File: config.mk
export PLATFORM = asap7
export DESIGN_NAME = multiword_adder_ctrl_flat
export DESIGN_NICKNAME = d
export VERILOG_FILES = /design/src/rtl/multiword_adder_ctrl_pkg.sv /design/src/rtl/multiword_adder_ctrl_if.sv /design/src/rtl/multiword_adder_ctrl_ripple_adder.sv /design/src/rtl/multiword_adder_ctrl.sv /design/src/flat_wrapper.sv
export SDC_FILE = /design/constraint.sdc
export NUM_CORES = 1
export LEC_CHECK = 0
export BUFFER_PORTS_ARGS = -buffer_cell BUFx3_ASAP7_75t_R
export CORE_ASPECT_RATIO = 1.75
export CORE_UTILIZATION = 45
export CORNER = TC
export CTS_BUF_LIST = BUFx8_ASAP7_75t_R
export CTS_CLUSTER_DIAMETER = 30
export DETAILED_ROUTE_END_ITERATION = 8
export PLACE_DENSITY = 0.71
export SYNTH_ARGS = -nofsm -noshare
export SYNTH_HDL_FRONTEND = slang
export SYNTH_HIERARCHICAL = 1
export SYNTH_MINIMUM_KEEP_SIZE = 0
export SYNTH_SLANG_ARGS = --single-unit
File: constraint.sdc
# times in ps, capacitances in fF
create_clock -name clk -period 410 [get_ports clk]
set_clock_uncertainty 20 [all_clocks]
set_input_delay 61.5 -clock clk [delete_from_list [all_inputs] [get_ports clk]]
set_output_delay 61.5 -clock clk [all_outputs]
set_load 5 [all_outputs]
File: src/rtl/multiword_adder_ctrl_pkg.sv
// Shared types and constants for the nibble-serial multiword adder.
// Optional SUBTRACT_MODE_EN adds a subtract path in the interface and controller.
package multiword_adder_pkg;

  localparam int NIBBLE_W = 4;

  typedef enum logic [1:0] {
    IDLE = 2'd0,
    ADD  = 2'd1,
    DONE = 2'd2
  } state_t;

  // A single-nibble build still needs a one-bit index register.
  function automatic int idx_width(input int num_nibbles);
    return (num_nibbles <= 1) ? 1 : $clog2(num_nibbles);
  endfunction

endpackage

File: src/rtl/multiword_adder_ctrl_if.sv
// Operand/result valid-ready bundle for multiword_adder_ctrl.
// With SUBTRACT_MODE_EN defined, an extra 'sub' request bit travels with the operands.
interface multiword_adder_ctrl_if #(
  parameter int NUM_NIBBLES = 4
);
  import multiword_adder_pkg::*;

  localparam int W = NIBBLE_W * NUM_NIBBLES;

  logic         in_valid;
  logic         in_ready;
  logic [W-1:0] a;
  logic [W-1:0] b;
  logic         cin;
  logic         out_valid;
  logic         out_ready;
  logic [W-1:0] sum;
  logic         cout;
`ifdef SUBTRACT_MODE_EN
  logic         sub;

  modport master (
    output in_valid, a, b, cin, sub, out_ready,
    input  in_ready, out_valid, sum, cout
  );

  modport slave (
    input  in_valid, a, b, cin, sub, out_ready,
    output in_ready, out_valid, sum, cout
  );
`else
  modport master (
    output in_valid, a, b, cin, out_ready,
    input  in_ready, out_valid, sum, cout
  );

  modport slave (
    input  in_valid, a, b, cin, out_ready,
    output in_ready, out_valid, sum, cout
  );
`endif

endinterface

File: src/rtl/multiword_adder_ctrl_ripple_adder.sv
// 4-bit ripple-carry adder built from explicit full-adder equations.
// This is the only arithmetic element used by multiword_adder_ctrl.
module ripple_adder
  import multiword_adder_pkg::*;
(
  input  logic [NIBBLE_W-1:0] a,
  input  logic [NIBBLE_W-1:0] b,
  input  logic                cin,
  output logic [NIBBLE_W-1:0] sum,
  output logic                cout
);

  logic [NIBBLE_W:0] carry;

  always_comb begin
    sum      = '0;
    carry    = '0;
    carry[0] = cin;
    for (int i = 0; i < NIBBLE_W; i++) begin
      sum[i]       = a[i] ^ b[i] ^ carry[i];
      carry[i + 1] = (a[i] & b[i]) | (carry[i] & (a[i] ^ b[i]));
    end
    cout = carry[NIBBLE_W];
  end

endmodule

File: src/rtl/multiword_adder_ctrl.sv
// Nibble-serial wide adder: one shared ripple_adder, carry fed back through carry_r.
// Define SUBTRACT_MODE_EN to add the 'sub' request (a - b via inverted b and carry-in 1).
module multiword_adder_ctrl
  import multiword_adder_pkg::*;
#(
  parameter int NUM_NIBBLES = 4
) (
  input  logic                  clk,
  input  logic                  rst,
  multiword_adder_ctrl_if.slave bus
);

  localparam int W     = NIBBLE_W * NUM_NIBBLES;
  localparam int IDX_W = idx_width(NUM_NIBBLES);
  localparam logic [IDX_W-1:0] LAST_IDX = IDX_W'(NUM_NIBBLES - 1);

  state_t              state;
  state_t              state_nxt;
  logic [W-1:0]        a_r;
  logic [W-1:0]        b_r;
  logic [W-1:0]        sum_r;
  logic                carry_r;
  logic [IDX_W-1:0]    idx;
  logic [IDX_W+1:0]    bit_base;
  logic [NIBBLE_W-1:0] a_nib;
  logic [NIBBLE_W-1:0] b_nib;
  logic [NIBBLE_W-1:0] add_sum;
  logic                add_cout;
  logic                accept;
`ifdef SUBTRACT_MODE_EN
  logic                sub_r;
`endif

  assign accept   = (state == IDLE) && bus.in_valid;
  assign bit_base = {idx, 2'b00};

  // Select the current nibble of each latched operand for the shared adder.
  always_comb begin
    a_nib = a_r[bit_base +: NIBBLE_W];
`ifdef SUBTRACT_MODE_EN
    b_nib = sub_r ? ~b_r[bit_base +: NIBBLE_W] : b_r[bit_base +: NIBBLE_W];
`else
    b_nib = b_r[bit_base +: NIBBLE_W];
`endif
  end

  ripple_adder u_adder (
    .a    (a_nib),
    .b    (b_nib),
    .cin  (carry_r),
    .sum  (add_sum),
    .cout (add_cout)
  );

  always_ff @(posedge clk) begin
    if (rst) begin
      state <= IDLE;
    end else begin
      state <= state_nxt;
    end
  end

  always_comb begin
    state_nxt = state;
    case (state)
      IDLE:    if (accept) state_nxt = ADD;
      ADD:     if (idx == LAST_IDX) state_nxt = DONE;
      DONE:    if (bus.out_ready) state_nxt = IDLE;
      default: state_nxt = IDLE;
    endcase
  end

  // Operand capture and per-nibble accumulation; DONE leaves everything frozen.
  always_ff @(posedge clk) begin
    if (rst) begin
      a_r     <= '0;
      b_r     <= '0;
      sum_r   <= '0;
      carry_r <= 1'b0;
      idx     <= '0;
`ifdef SUBTRACT_MODE_EN
      sub_r   <= 1'b0;
`endif
    end else begin
      case (state)
        IDLE: begin
          if (accept) begin
            a_r <= bus.a;
            b_r <= bus.b;
            idx <= '0;
`ifdef SUBTRACT_MODE_EN
            sub_r   <= bus.sub;
            carry_r <= bus.sub ? 1'b1 : bus.cin;
`else
            carry_r <= bus.cin;
`endif
          end
        end
        ADD: begin
          sum_r[bit_base +: NIBBLE_W] <= add_sum;
          carry_r                     <= add_cout;
          if (idx != LAST_IDX) begin
            idx <= idx + 1'b1;
          end
        end
        default: begin
        end
      endcase
    end
  end

  assign bus.in_ready  = (state == IDLE);
  assign bus.out_valid = (state == DONE);
  assign bus.sum       = sum_r;
  assign bus.cout      = carry_r;

endmodule

File: src/flat_wrapper.sv
// flat-port wrapper written by rule: the top's interface ports become plain ports
module multiword_adder_ctrl_flat import multiword_adder_pkg::*;
#(
  parameter int NUM_NIBBLES = 4
)
  (clk, rst, bus_in_valid, bus_a, bus_b, bus_cin, bus_out_ready, bus_in_ready, bus_out_valid, bus_sum, bus_cout);
  multiword_adder_ctrl_if #(.NUM_NIBBLES(NUM_NIBBLES)) bus_i ();
  input  logic clk;
  input  logic rst;
  input wire logic [$bits(bus_i.in_valid)-1:0] bus_in_valid;
  input wire logic [$bits(bus_i.a)-1:0] bus_a;
  input wire logic [$bits(bus_i.b)-1:0] bus_b;
  input wire logic [$bits(bus_i.cin)-1:0] bus_cin;
  input wire logic [$bits(bus_i.out_ready)-1:0] bus_out_ready;
  output wire logic [$bits(bus_i.in_ready)-1:0] bus_in_ready;
  output wire logic [$bits(bus_i.out_valid)-1:0] bus_out_valid;
  output wire logic [$bits(bus_i.sum)-1:0] bus_sum;
  output wire logic [$bits(bus_i.cout)-1:0] bus_cout;
  assign bus_i.in_valid = bus_in_valid;
  assign bus_i.a = bus_a;
  assign bus_i.b = bus_b;
  assign bus_i.cin = bus_cin;
  assign bus_i.out_ready = bus_out_ready;
  assign bus_in_ready = bus_i.in_ready;
  assign bus_out_valid = bus_i.out_valid;
  assign bus_sum = bus_i.sum;
  assign bus_cout = bus_i.cout;
  multiword_adder_ctrl #(.NUM_NIBBLES(NUM_NIBBLES)) u_core (.clk(clk), .rst(rst), .bus(bus_i));
endmodule
==> results of run 1 <==
## flip-flops by register name, indices dropped and copies added, names as in the netlist
register,flops
u_core/a_r,16
u_core/b_r,16
u_core/bus.sum,16
u_core/idx,2
u_core/state,2
u_core/bus.cout,1
## metrics by stage
stage | instance area, µm² | power (mW) | hold slack [ps] | utilization [%] | setup TNS [ps]
6_report | 44.88 | 0.3455 | 1.079 | 55.08 | -123.8
5_1_grt | 44.88 | 0.3565 | 0.2325 | 55.08 | -215.2
4_1_cts | 44.88 | 0.3477 | 0.2947 | 55.08 | -137.0
3_5_place_dp | 43.81 | 0.2557 | 55.84 | 53.78 | -160.4
3_3_place_gp | 43.81 | 0.2551 | 55.37 | 53.78 | -129.8
2_1_floorplan | 38.11 | 0.2428 | 36.21 | - | -197.4
## final cells by class
class                   count  area [µm²]  share of cell area, %
clock buffers               5      0.8748                  1.949
clock inverters             2      0.1895                 0.4224
inverters                  46       2.318                  5.166
multi-input cells         171       17.41                  38.79
flip-flops and latches     53       15.45                  34.44
well taps                  88       2.566                  5.718
repair buffers             68       6.065                  13.52
## layer usage
metal  part of all wire, %  vias to the layer above
M7                       0                        -
M6                       0                        0
M5                     5.3                        0
M4                     7.1                       32
M3                      53                       84
M2                      34                     1281
M1                       -                     1048
## cells in the mapped netlist, drive strengths merged
library cell	count
AND2	11
AND4	2
AO21	17
AOI21	1
BUF	23
DFFHQN	53
FA	4
INV	46
NAND2	49
NOR2	17
OA21	12
OA211	50
OAI21	1
OAI22	1
OR2	2
OR3	3
OR4	1
## worst min path at each step
stage	from	to	slack (ps)	depth (start not counted)
2_1_floorplan	rst	u_core/state[1]$_SDFFE_PP0P_	36	1
3_3_place_gp	rst	u_core/state[1]$_SDFFE_PP0P_	55	2
6_report	rst	u_core/state[1]$_SDFFE_PP0P_	1	2
3_5_place_dp	rst	u_core/state[1]$_SDFFE_PP0P_	56	2
4_1_cts	rst	u_core/state[1]$_SDFFE_PP0P_	0.3	2
5_1_grt	rst	u_core/state[1]$_SDFFE_PP0P_	0.2	2
## power groups by stage
| stage | registers [mW] | clock network (mW) | logic [mW] |
|---|---|---|---|
| floorplan | 0.178 | 0 | 0.0645 |
| global placement | 0.180 | 0 | 0.0755 |
| detailed placement | 0.180 | 0 | 0.0761 |
| CTS | 0.174 | 0.0973 | 0.0763 |
| global route | 0.174 | 0.102 | 0.0798 |
| finish | 0.174 | 0.0957 | 0.0760 |
## critical path: stages, from the launching register on
cell and delay [ps]:
DFFHQNx1 58, BUFx6f 28, BUFx3 23, AO21x1 22, AO21x1 26, FAx1 34, INVx3 12, FAx1 30
INVx3 12, FAx1 30, INVx3 13, FAx1 62, INVx3 17, AND2x2 21, OA21x2 20
## kinds of logic after synthesis
family	count (synthesis)	synth area share (%)
AO/OA/AOI/OAI	82	23.65
flip-flops	53	40.96
adder cells (fa/ha/maj)	4	2.164
AND/OR/NAND/NOR	85	20.02
buffers and inverters	69	13.21
## timing repair
item / in CTS / in global routing
setup endpoints to repair: 5 / 7
pin swaps: 4 / 2
cloned: 0 / 0
==> impl_metrics.csv, run 1 <==
group,metric,value,unit
placed_design,place_inst,426,
timing,hold_violations,0,
logic_synthesis,avgSynthCellArea,0.1288,µm²
critical_path,critical_path.max_fanout,9,
global_route,use_m4,2.703,%
clock_tree,clk_latency,51,ps
routing,drtIter0Drc,42,
routing,wl_per_cell,1.494,µm
clock_tree,path_clk_slew,19,ps
clock_tree,cts_sinks,53,
min_path,hold_path.class,"input pin to flop",
clock_tree,cts_htree_levels,2,
finish,layout-drive-gt1-share,47.54,%
global_route,grt_usage,6.968,%
global_route,grt.busiest_layer,"M3",
timing,post-route-period-util,107.6,%
timing,setup_slack,-31.33,ps
routing,wl_m4,46,µm
placed_design,portBuffers,55,
run_status,violations,"setup timing",
logic_synthesis,synthTopCellsByArea,"DFFHQNx1 41%, OA211x2 15%, NAND2x1 11%",
clock_tree,cts_buffers,5,
logic_synthesis,yosys_warnings,34,
timing,fmax,2266,MHz
finish,final_common_cell,"BUFx3",
finish,synthToLayoutAreaGrowth,18.93,%
clock_tree,cts_root_buffer,"BUFx8",
critical_path,rr_startpoint,"u_core/idx[1]$_SDFFE_PP0P_",
clock_tree,cts_resized,0,
finish,finalNetCount,386,
logic_synthesis,synth_seq_area_share,40.96,%
floorplanning,die_h,14.11,µm
placed_design,dp_slack,-39.61,ps
floorplanning,die_x,8.922,µm
timing,rsz0062_at_grt,"yes",
logic_synthesis,ys_ff_latch,53,
critical_path,crit_required,429,ps
critical_path,endpoint,"u_core/bus.sum[7]$_SDFFE_PP0P_",
critical_path,rrSetupSlack,-31,ps
logic_synthesis,syn_inst,293,
routing,ant_nets,0,
power_and_ir_drop,clockPowerShare,27.7,%
global_route,grt_pass1_wl,1.125,mm
global_route,gr-total-overflow,0,
critical_path,startpoint_type,"flop",
floorplanning,coreArea,81.47,µm²
power_and_ir_drop,ir_worst_vdd,2301,µV
finish,most-common-layout-cells,"66 x BUFx3, 53 x DFFHQNx1, 50 x OA211x2",
placed_design,globalplace.congestion,0.5303,
power_and_ir_drop,p_sw,0.09661,mW
critical_path,r2r_end,"u_core/bus.sum[7]$_SDFFE_PP0P_",
clock_tree,postCtsSetupBuffers,0,
logic_synthesis,yosys.area.top_type,"DFFHQNx1",
timing,worst_pin_slew,133.8,ps
critical_path,crit_start,"u_core/idx[1]$_SDFFE_PP0P_",
finish,finalNonFillerCells,433,
critical_path,ff2ff_path_depth,14,
placed_design,dp.final_hpwl,506.3,µm
global_route,grt_start_max_net_pins,65,
power_and_ir_drop,leakage,41.93,nW
power_and_ir_drop,seqPwrFrac,50.3,%
timing,setup_viol,5,
timing,relSlewSlack,58.19,%
timing,period_needed,441.3,ps
run,max-cap-violations,0,
routing,vias,2445,
critical_path,path_class,"flop to flop",
critical_path,cp.arrival,460,ps
run_status,status,"finished with violations",
critical_path,crit_path_end_kind,"flop",
global_route,m3_usage,15.23,%
global_route,use_m2,12.84,%
routing,wl_m2,220,µm
floorplanning,dieArea,125.9,µm²
routing,wl,647,µm
global_route,first_global_vias,2574,
power_and_ir_drop,swShare,27.96,%
floorplanning,row_count,44,
finish,antenna_cells,0,
routing,route.m3.wl,345,µm
clock_tree,cts_tree,"done",
clock_tree,cts_hold_buffers,0,
routing,dr.pass1.iters,2,
logic_synthesis,ys_types,24,
power_and_ir_drop,p_int,0.2488,mW
power_and_ir_drop,cellPowerDensity,7699,nW/µm²
logic_synthesis,syn_area,37.73,µm²
power_and_ir_drop,pwr-share-comb,22.0,%
routing,vias_per_cell,5.647,
logic_synthesis,yosysTopAreaCellShare,40.96,%
clock_tree,clockBufferDepth,2,
floorplanning,boundaryPins,56,
floorplanning,start_util,46.31,%
finish,fillCellCount,464,
logic_synthesis,synth_nets,334,
routing,drc,0,
timing,slew_violations,0,
(Power assumes the default switching activity.)
==> run 2: changes to the inputs <==
--- a/config.mk
+++ b/config.mk
@@ -5,6 +5,7 @@
 export SDC_FILE = /design/constraint.sdc
 export NUM_CORES = 1
 export LEC_CHECK = 0
+export ABC_AREA = 1
 export BUFFER_PORTS_ARGS = -buffer_cell BUFx3_ASAP7_75t_R
 export CORE_ASPECT_RATIO = 1.75
 export CORE_UTILIZATION = 45
==> run 2 against run 1 <==
  * The run still ends with setup timing unresolved
  * Sequential power about the same
  * Largest power group unchanged
  * Cell count fell by 2.1%
  * First-iteration DRC count is 7.1% higher
  * Synthesized area increased by 1.6%
  * Critical path type unchanged
  * Hold slack better by 11 ps
  * Worst setup slack worse by 3.1 ps
  * Total power is 3.3% higher
==> impl_metrics.csv, run 2 <==
group,metric,value,unit
timing,rsz0062_at_grt,"yes",
logic_synthesis,yosys_warnings,34,
critical_path,cpLargestDelayFamily,"adder cells",
timing,hold_slack,11.98,ps
power_and_ir_drop,clockPowerShare,25.8,%
placed_design,portBuffers,55,
logic_synthesis,synth.most_common_cell,"DFFHQNx1",
logic_synthesis,avgSynthCellArea,0.1389,µm²
finish,finalNetCount,376,
min_path,hold_path.class,"input pin to flop",
logic_synthesis,ys_async_sr_fraction,0,%
clock_tree,clockBufferDepth,2,
critical_path,crit_buf_inv,6,
placed_design,globalplace.congestion,0.5067,
critical_path,worstPathCellList,"INVx3 -> NAND2x2 -> OA22x2 -> NAND2x2 -> FAx1 -> INVx3 -> FAx1 -> INVx3 -> FAx1 -> INVx3 -> FAx1 -> INVx3 -> INVx3 -> OR3x1 -> AOI21x1",
run_status,violations,"setup timing",
logic_synthesis,syn_inst,276,
critical_path,crit_path_end_kind,"flop",
logic_synthesis,synthTopCellsByArea,"DFFHQNx1 40%, AOI21x1 16%, OA21x2 8.0%",
clock_tree,cts_sinks,53,
run,max-cap-violations,0,
power_and_ir_drop,p_sw,0.1062,mW
finish,final_common_cell,"BUFx3",
finish,antenna_cells,0,
floorplanning,start_util,46.70,%
finish,fillCellCount,466,
floorplanning,row_count,44,
power_and_ir_drop,swShare,29.76,%
critical_path,cpMaxStageDelayCell,"DFFHQNx2",
routing,drtIter0Drc,45,
logic_synthesis,ys_types,27,
floorplanning,die_h,14.21,µm
clock_tree,cts_htree_levels,2,
power_and_ir_drop,leakage,42.23,nW
routing,vias_per_cell,5.667,
logic_synthesis,yosysTopAreaCellShare,40.30,%
routing,vias,2403,
logic_synthesis,syn_area,38.35,µm²
logic_synthesis,yosys.area.top_type,"DFFHQNx1",
critical_path,path_common_cell,"INVx3",
timing,setup_viol,4,
floorplanning,die_x,8.978,µm
run_status,status,"finished with violations",
clock_tree,postCtsSetupBuffers,0,
placed_design,dp.final_hpwl,534.6,µm
routing,dr.pass1.iters,2,
routing,drc,0,
critical_path,max_stage_delay,72,ps
finish,synthToLayoutAreaGrowth,20.95,%
critical_path,crit_required,424,ps
power_and_ir_drop,finalPower,0.3568,mW
logic_synthesis,synth_seq_area_share,40.30,%
power_and_ir_drop,p_int,0.2506,mW
power_and_ir_drop,ir_worst_vdd,2193,µV
critical_path,critical_path.max_fanout,4,
finish,most-common-layout-cells,"69 x BUFx3, 52 x DFFHQNx1, 51 x AOI21x1",
clock_tree,cts_tree,"done",
global_route,gr-total-overflow,0,
global_route,grt_start_max_net_pins,62,
power_and_ir_drop,cellPowerDensity,7693,nW/µm²
timing,setup_slack,-34.46,ps
clock_tree,clk_latency,50,ps
routing,wl_per_cell,1.538,µm
timing,period_needed,444.5,ps
clock_tree,cts_buffers,5,
finish,layout-drive-gt1-share,44.35,%
logic_synthesis,ys_ff_latch,53,
floorplanning,dieArea,127.6,µm²
clock_tree,cts_hold_buffers,0,
critical_path,startpoint_type,"flop",
timing,slew_violations,0,
floorplanning,coreArea,82.11,µm²
clock_tree,path_clk_slew,20,ps
timing,post-route-period-util,108.4,%
power_and_ir_drop,seqPwrFrac,49.1,%
timing,fmax,2250,MHz
routing,ant_nets,0,
floorplanning,boundaryPins,56,
timing,worst_pin_slew,152.9,ps
global_route,grt_pass1_wl,1.085,mm
global_route,first_global_vias,2515,
power_and_ir_drop,pwr-share-comb,25.1,%
clock_tree,cts_root_buffer,"BUFx8",
timing,relSlewSlack,52.23,%
critical_path,cp.arrival,459,ps
critical_path,path_class,"flop to flop",
routing,wl,652,µm
timing,hold_violations,0,
global_route,grt_usage,6.844,%
logic_synthesis,ys_top_cells_by_count,"53 x DFFHQNx1, 51 x AOI21x1, 30 x OA21x2",
logic_synthesis,synth_nets,317,
logic_synthesis,synth_ff_type,"DFFHQNx1",
-- run 2: changes by cell type in the layout (fill, tap and decap cells not counted), sizes merged, moves of 3 or more --
cell / previous run / this run
AND2: 11 / 2
AO21: 17 / 14
AOI21: 1 / 51
BUF: 73 / 76
INV: 48 / 43
NAND2: 49 / 14
NAND3: 0 / 3
NOR2: 17 / 6
OA21: 12 / 30
OA211: 50 / 0
OA22: 0 / 14
OAI21: 1 / 9
OR3: 3 / 15
-- run 2: final cells by class --
cell class,count,area [µm²],area share [%]
multi-input cells,164,18.69,40.30
flip-flops and latches,53,15.47,33.35
repair buffers,71,6.328,13.64
well taps,88,2.566,5.533
inverters,40,2.274,4.904
clock buffers,5,0.8748,1.886
clock inverters,3,0.1750,0.3772
-- run 2: cells by family (layout without fill, tap and decap cells) --
group / count (synthesis) / after routing / share of synthesized area [%]
simple gates: 41 / 41 / 11.03
fa+ha+maj: 4 / 4 / 2.129
buf+inv: 59 / 119 / 11.41
compound gates: 119 / 119 / 35.13
flops: 53 / 53 / 40.30
-- run 2: stage by stage --
| step | cell area [µm²] | setup WS, ps | utilization (%) | instances | TNS (ps) |
|---|---|---|---|---|---|
| 2_1_floorplan | 38.59 | -52.19 | - | 276 | -201.2 |
| 3_3_place_gp | 45.27 | -33.95 | 55.13 | 416 | -122.1 |
| 3_5_place_dp | 45.27 | -39.07 | 55.13 | 416 | -141.3 |
| 4_1_cts | 46.38 | -34.51 | 56.48 | 424 | -120.4 |
| 5_1_grt | 46.38 | -48.05 | 56.48 | 424 | -191.3 |
| 6_report | 46.38 | -34.46 | 56.48 | 424 | -119.1 |
-- run 2: layer usage --
metal  track usage, %  routed length, µm  vias up  part of all wire (%)
M5              3.422                 39        0                   6.0
M1                  -                  -     1030                     -
M3              15.29                362       86                    56
M6                  0                  0        0                     0
M7                  0                  0        -                     0
M2              12.01                208     1251                    32
M4              2.380                 41       36                   6.3
-- run 2: worst register-to-register path, delay by kind of cell, from the launching register on --
family	cells	stage delay, ps
DFF	1	72
buffers and inverters	6	83
and+or+nand+nor	3	59
adders and majority gates	4	154
AOI/OAI and AO/OA	2	41
-- run 2: path summary, 6_finish.rpt --
check / startpoint / slack (ps) / endpoint / depth (start not counted)
max reg2reg: u_core/idx[1]$_SDFFE_PP0P_ / -34 / u_core/bus.sum[11]$_SDFFE_PP0P_ / 15
max: u_core/idx[1]$_SDFFE_PP0P_ / -34 / u_core/bus.sum[11]$_SDFFE_PP0P_ / 15
min: bus_b[11] / 12 / u_core/b_r[11]$_SDFFE_PP0P_ / 2
min reg2reg: u_core/a_r[15]$_SDFFE_PP0P_ / 33 / u_core/a_r[15]$_SDFFE_PP0P_ / 1
-- run 2: power groups by stage --
| stage | Combinational, mW | Clock, mW | Sequential [mW] |
|---|---|---|---|
| 2_1_floorplan | 0.0724 | 0 | 0.179 |
| 3_3_place_gp | 0.0893 | 0 | 0.181 |
| 3_5_place_dp | 0.0899 | 0 | 0.181 |
| 4_1_cts | 0.0902 | 0.0942 | 0.175 |
| 5_1_grt | 0.0939 | 0.0984 | 0.176 |
| 6_report | 0.0895 | 0.0921 | 0.175 |
-- run 2: timing repair --
action | in CTS | in global routing
setup endpoints to repair | 4 | 8
pin swaps | 9 | 2
resized for setup | 1 | 0
